### src/rtl/axis_stream_checker_pkg.sv
// Shared definitions for the AXI4-Stream checker: FSM states and saturating increment.
package axis_stream_checker_pkg;

  typedef enum logic [1:0] {
    StIdle,
    StRecv,
    StGap
  } state_e;

  // Counters are at most this wide; the helper works on a common 32-bit container.
  localparam int unsigned MaxCntWidth = 32;

  // Increment val, holding at the all-ones value of a width-bit counter.
  function automatic logic [MaxCntWidth-1:0] sat_inc(input logic [MaxCntWidth-1:0] val,
                                                     input int unsigned width);
    logic [MaxCntWidth-1:0] max_val;
    if (width >= MaxCntWidth) begin
      max_val = '1;
    end else begin
      max_val = (MaxCntWidth'(1) << width) - MaxCntWidth'(1);
    end
    return (val >= max_val) ? max_val : val + MaxCntWidth'(1);
  endfunction

endpackage

### src/rtl/axis_stream_checker_sat_counter.sv
// Saturating up-counter with synchronous clear; holds at its maximum value.
module axis_sat_counter
  import axis_stream_checker_pkg::*;
#(
  parameter int unsigned CNT_WIDTH = 16
) (
  input  logic                 clk_i,
  input  logic                 rst_ni,
  input  logic                 clr_i,
  input  logic                 inc_i,
  output logic [CNT_WIDTH-1:0] cnt_o
);

  logic [CNT_WIDTH-1:0]   cnt_q, cnt_d;
  logic [MaxCntWidth-1:0] cnt_inc;

  // Next count: clear has priority over increment.
  always_comb begin
    cnt_inc = sat_inc(MaxCntWidth'(cnt_q), CNT_WIDTH);
    cnt_d   = cnt_q;
    if (clr_i) begin
      cnt_d = '0;
    end else if (inc_i) begin
      cnt_d = cnt_inc[CNT_WIDTH-1:0];
    end
  end

  // Count register with synchronous reset.
  always_ff @(posedge clk_i) begin
    if (!rst_ni) begin
      cnt_q <= '0;
    end else begin
      cnt_q <= cnt_d;
    end
  end

  assign cnt_o = cnt_q;

endmodule

### config.mk
export PLATFORM = asap7
export DESIGN_NAME = axis_sat_counter
export DESIGN_NICKNAME = d
export VERILOG_FILES = /design/src/rtl/axis_stream_checker_pkg.sv /design/src/rtl/axis_stream_checker_sat_counter.sv
export SDC_FILE = /design/constraint.sdc
export NUM_CORES = 1
export LEC_CHECK = 0
export BUFFER_PORTS_ARGS = -buffer_cell BUFx2_ASAP7_75t_R
export CAP_MARGIN = 25
export CORE_UTILIZATION = 54
export CORNER = WC
export CTS_CLUSTER_DIAMETER = 25
export DETAILED_ROUTE_END_ITERATION = 8
export PLACE_DENSITY = 0.8
export SLEW_MARGIN = 10
export SYNTH_ARGS = -nofsm -noshare
export SYNTH_HDL_FRONTEND = slang
export SYNTH_SLANG_ARGS = --single-unit
### constraint.sdc
# times in ps, capacitances in fF
create_clock -name clk_i -period 570 [get_ports clk_i]
set_clock_uncertainty 5 [all_clocks]
set_input_delay 57 -clock clk_i [delete_from_list [all_inputs] [get_ports clk_i]]
set_output_delay 57 -clock clk_i [all_outputs]
set_load 5 [all_outputs]
==> results of run 1 <==
[cells in the mapped netlist, types with 3 or more instances]
| master | n |
|---|---|
| OR2x2 | 3 |
| OAI21x1 | 4 |
| OA21x2 | 10 |
| OR5x1 | 3 |
| DFFHQNx1 | 16 |
| OR5x2 | 4 |
| OA211x2 | 3 |
| XNOR2x2 | 7 |
| AND2x2 | 5 |
| INVx1 | 20 |
| OR3x1 | 6 |
| OR4x1 | 4 |
[area by class of cell]
cell class	count	area [um2]
fillers	122	7.26
multi-input cells	59	6.55
flip-flops and latches	16	4.67
repair buffers	19	1.39
well taps	34	0.991
inverters	20	0.875
clock buffers	4	0.335
[power by group through the flow]
stage | combinational [uW] | sequential, uW | clock, uW
final | 1.92 | 26.3 | 15.0
after global routing | 2.00 | 26.3 | 15.9
after CTS | 1.92 | 26.3 | 15.1
after detailed placement | 1.92 | 27.4 | 0
after global placement | 1.90 | 27.4 | 0
after floorplan | 1.52 | 27.4 | 0
[layout by cell type (no fill, tap or decap)]
cell,count
AND2x2,5
AND3x1,2
AO21x1,2
AOI211x1,1
AOI21x1,1
BUFx2,22
BUFx4f,1
DFFHQNx1,16
INVx1,20
NAND2x1,1
NOR2x1,2
OA211x2,3
OA21x2,10
OAI21x1,4
OR2x2,3
OR3x1,6
OR4x1,4
OR5x1,3
OR5x2,4
XNOR2x1,1
XNOR2x2,7
[how the worst max path moves through the flow]
stage,startpoint,to,slack (ps),cells past startpoint
final,cnt_o[5],cnt_o[13],124,5
after global routing,cnt_o[5],cnt_o[13],115,5
after CTS,cnt_o[5],cnt_o[13],122,5
after detailed placement,cnt_o[5],cnt_o[13],128,5
after global placement,cnt_o[5],cnt_o[13],135,5
after floorplan,cnt_o[10],cnt_o[0],133,6
[cell families after synthesis]
group / after synthesis / share of synthesized area, %
XOR/XNOR: 8 / 10.3
flip-flops: 16 / 37.0
buffers and inverters: 25 / 11.1
AO/OA/AOI/OAI: 21 / 18.3
AND/OR/NAND/NOR: 30 / 23.4
[metrics by stage]
step / hold slack, ps / utilization, % / cell area [um2]
final: 36.7 / 67.1 / 14.8
after global routing: 34.2 / 67.1 / 14.8
after CTS: 36.8 / 67.1 / 14.8
after detailed placement: 81.2 / 65.6 / 14.5
after global placement: 78.2 / 65.6 / 14.5
after floorplan: 75.4 / - / 12.6
[metal layers]
metal	vias up	GRT usage, %	part of all wire, %	routed length, um
M7	-	0	0	0
M6	0	0	0	0
M5	0	2.63	5.5	11
M2	452	12.6	36	73
M1	371	-	-	-
M3	51	11.4	46	92
M4	18	2.86	11	23
==> impl_metrics.tcl, run 1 <==
set metrics [dict create \
    tightest_slew_ps 128 \
    pwr-share-seq_pct 60.9 \
    powerDensity_nw_per_um2 2920 \
    synth_ff_type "DFFHQNx1" \
    grt_max_degree 18 \
    worst_slack_ps 124 \
    cp_max_fo 9 \
    syn_area_um2 12.6 \
    place_congestion 0.475 \
    fin_cells 152 \
    viasPerCell 5.87 \
    core_um2 22.1 \
    maxSlewViolCount 0 \
    cp.arrival_ps 486 \
    fin_crit_ps 446 \
    synth_top_cell_by_area "DFFHQNx1" \
    post_cts.repair.setup_buffers 0 \
    synth-seq-cells 16 \
    ff2ff_path_depth 5 \
    ys_warn_count 1 \
    r2r-start "cnt_o[5]" \
    yosys-top-cells-area "DFFHQNx1 (37%), XNOR2x2 (8.9%), OA21x2 (8.1%)" \
    firstDrtPassIters 2 \
    cp-start-kind "register" \
    fp-row-count 17 \
    grt_util_all_layers_pct 6.00 \
    cts_resized 0 \
    critPathKind "register to register" \
    cp-end-kind "register" \
    ioPinCount 20 \
    cp.required_ps 610 \
    clockBufferDepth 2 \
    start_util_pct 57.2 \
    syn_inst 100 \
    wire_per_inst_um 1.32 \
    dp_slack_ps 128 \
    finalPower_uw 43.2 \
    fin_crit_sh_pct 78.2 \
    rsz0062_at_grt "no" \
    hold_start "inc_i" \
    synthDistinctLibCells 22 \
    slowest_delay_ps 121 \
    gr-total-overflow 0 \
    p_switching_uw 9.46 \
    critPathBufInv 0 \
    hold_viol_final 0 \
    power_frac_clock_pct 34.7 \
    max_freq_mhz 2240 \
    timing.setup.tns_ps 0 \
    port_buffers 19 \
    clk_latency_ps 64 \
    htreeDepth 1 \
    p_sw_share_pct 21.9 \
    async_flop_share_pct 0 \
    synth_top_cell_area_share_pct 37.0 \
    numCtsBuffers 3 \
    largest_reg_flops 16 \
    hold_class "input port to register" \
    drive_above_1_share_pct 46.6 \
    min_to "cnt_o[0]" \
    path_clk_slew_ps 45 \
    syn_area_per_cell_um2 0.126 \
    cpMaxStageDelayCell "OR5x1" \
    timing.rr.end "cnt_o[13]" \
    synth_fp_nets 104 \
    setup_viol 0 \
    ctsHoldBuffers 0 \
    layout.nets 123 \
    dp_cells 148 \
    grt_first_pass_wirelength_um 344 \
    p_leak_uw 0.208 \
    peakVddDrop_mv 1.13 \
    wl_um 201 \
    dp_hpwl_um 158 \
    die_y_um 6.83 \
    diodes 0 \
    cts.sinks 16 \
    drt_iter0_markers 20 \
    seq_area_frac_synth_pct 37.0 \
    status "completed" \
    die_w_um 6.83 \
    r2r_setup_slack_ps 124 \
    drc 0 \
    maxSlewHeadroom_pct 59.9 \
    grt_pass1_vias 830 \
    die-area_um2 46.7 \
    vias 892 \
    drv_cap 0 \
    cts_tree "built" \
    root_buffer "BUFx2" \
    power.internal_uw 33.5 \
    area_growth_pct 17.3 \
    critPathTopFamily "simple AND/OR/NAND/NOR gates" \
    power_frac_comb_pct 4.4 \
    postRouteAntennaNets 0 \
    crit_chain "OR4x1 -> OR5x1 -> OR3x1 -> XNOR2x1 -> OA21x2" \
    whs_path_depth 2 \
]
Power figures use the tool's default switching activity.
==> run 2, diff against run 1 <==
- CORE_UTILIZATION: 54 -> 49
- PLACE_DENSITY: 0.8 -> 0.76
- clock period: 570 -> 400 ps (I/O delays scaled with it)
==> run 2 against run 1 <==
Compared with the run above:
- cell count grew 15%
- first-iteration DRC count fell by 40%
- combinational power rose by 46%
- wire length up 14%
- utilization increased by 0.42 points
- sequential share of layout area down 3.2 points
- sequential cell count is the same
- global-route usage increased by 0.14 points
- highest routed layer unchanged
- count of clock-buffer cells in the layout fell by 1
- fmax rose by 12%
- sequential power grew 42%
- register-to-register slack got worse by 120 ps
==> impl_metrics.tcl, run 2 (synthesis results as in run 1) <==
set metrics [dict create \
    status "completed" \
    rsz0062_at_grt "yes" \
    die_w_um 7.07 \
    cp.arrival_ps 457 \
    hold_class "input port to register" \
    critPathKind "register to register" \
    drc 0 \
    drt_iter0_markers 12 \
    firstDrtPassIters 2 \
    area_growth_pct 30.6 \
    fp-row-count 18 \
    vias 995 \
    root_buffer "BUFx2" \
    place_congestion 0.480 \
    fin_crit_ps 400 \
    grt_max_degree 18 \
    tightest_slew_ps 91.9 \
    postRouteAntennaNets 0 \
    maxSlewHeadroom_pct 71.3 \
    fin_area_um2 16.5 \
    m4_length_um 18 \
    cts.sinks 16 \
    cp.required_ps 458 \
    gr-total-overflow 0 \
    placed_area_um2 15.8 \
    htreeDepth 1 \
    start_util_pct 51.7 \
    path_clk_slew_ps 40 \
    cp-end-kind "register" \
    wl_um 229 \
    maxSlewViolCount 0 \
    die-area_um2 50.0 \
    cts_tree "built" \
    routed.top_layer "M5" \
    powerDensity_nw_per_um2 3470 \
    dp_hpwl_um 182 \
    grt_pass1_vias 977 \
    hold_viol_final 0 \
    route.m3.wl_um 113 \
    largest_reg_flops 16 \
    drt-m2-wl_um 81 \
    timing.setup.tns_ps 0 \
    die_y_um 7.07 \
    drv_cap 0 \
    p_leak_uw 0.244 \
    setup_viol 0 \
    cp_max_fo 9 \
    nFillCells 145 \
    fin_crit_sh_pct 99.9 \
    final_common_cell "BUFx2" \
    clockBufferDepth 2 \
    peakVddDrop_mv 1.98 \
    viasPerCell 5.69 \
    drive_above_1_share_pct 55.4 \
    core_um2 24.4 \
    cp-start-kind "register" \
    numCtsBuffers 3 \
    grt_util_all_layers_pct 6.14 \
    grt_first_pass_wirelength_um 402 \
    clk_latency_ps 63 \
    max_freq_mhz 2500 \
    port_buffers 19 \
    ioPinCount 20 \
    wire_per_inst_um 1.31 \
    layout.nets 145 \
    diodes 0 \
    final_cell_mix "BUFx2 (43), INVx1 (20), DFFHQNx1 (16)" \
    ctsHoldBuffers 0 \
]
[run 2: changes by cell type in the layout (fill, tap and decap cells not counted), sizes merged]
cell | before | now
BUF | 23 | 44
[run 2: path summary, 6_finish.rpt]
kind | startpoint | end | slack [ps] | depth (start not counted)
hold / removal | inc_i | cnt_o[0] | 24 | 2
setup / recovery | cnt_o[1] | cnt_o[10] | 0.4 | 6
setup reg to reg | cnt_o[1] | cnt_o[10] | 0.4 | 6
hold reg to reg | cnt_o[15] | cnt_o[15] | 100 | 2
[run 2: worst max-delay path, stage by stage (launching register included)]
cell and delay, ps:
DFFHQNx1 99, OR4x1 68, OR5x1 68, BUFx6f 38, OR3x1 51, AND2x2 35, OA21x2 35
[run 2: layer usage]
layer | vias up | GRT usage, %
M4 | 18 | 1.75
M3 | 65 | 12.2
M5 | 0 | 3.33
M6 | 0 | 0
M2 | 499 | 12.8
M7 | - | 0
M1 | 413 | -
[run 2: timing repair]
item | in CTS | in global routing
setup buffers | 1 | 4
hold endpoints to repair | 0 | 0
gates resized for setup | 1 | 0
endpoints found under the setup margin | 11 | 3
pin swaps | 0 | 1
[run 2: through the flow]
| stage | worst slack (ps) | instances | hold slack, ps | util (%) | power, uW |
|---|---|---|---|---|---|
| after floorplan | -31.5 | 100 | 75.4 | - | 41.1 |
| after global placement | -4.10 | 167 | 91.5 | 64.9 | 41.7 |
| after detailed placement | -5.07 | 167 | 93.3 | 64.9 | 41.8 |
| after CTS | 0.184 | 171 | 22.0 | 66.3 | 57.4 |
| after global routing | -7.43 | 175 | 20.4 | 67.5 | 58.9 |
| final | 0.417 | 175 | 23.9 | 67.5 | 57.1 |
[run 2: cell type report]
class | count | area [um2] | area share, %
Multi-Input combinational cell | 59 | 6.60 | 40.1
Sequential cell | 16 | 4.67 | 28.3
Timing Repair Buffer | 41 | 3.06 | 18.6
Tap cell | 36 | 1.05 | 6.37
Inverter | 20 | 0.875 | 5.31
Clock buffer | 3 | 0.219 | 1.33
[run 2: report_power, final]
group          switching [uW]  internal, uW  total, uW
Combinational            1.59          1.02       2.81
Clock                    10.9          6.05       16.9
Sequential              0.172          37.2       37.4
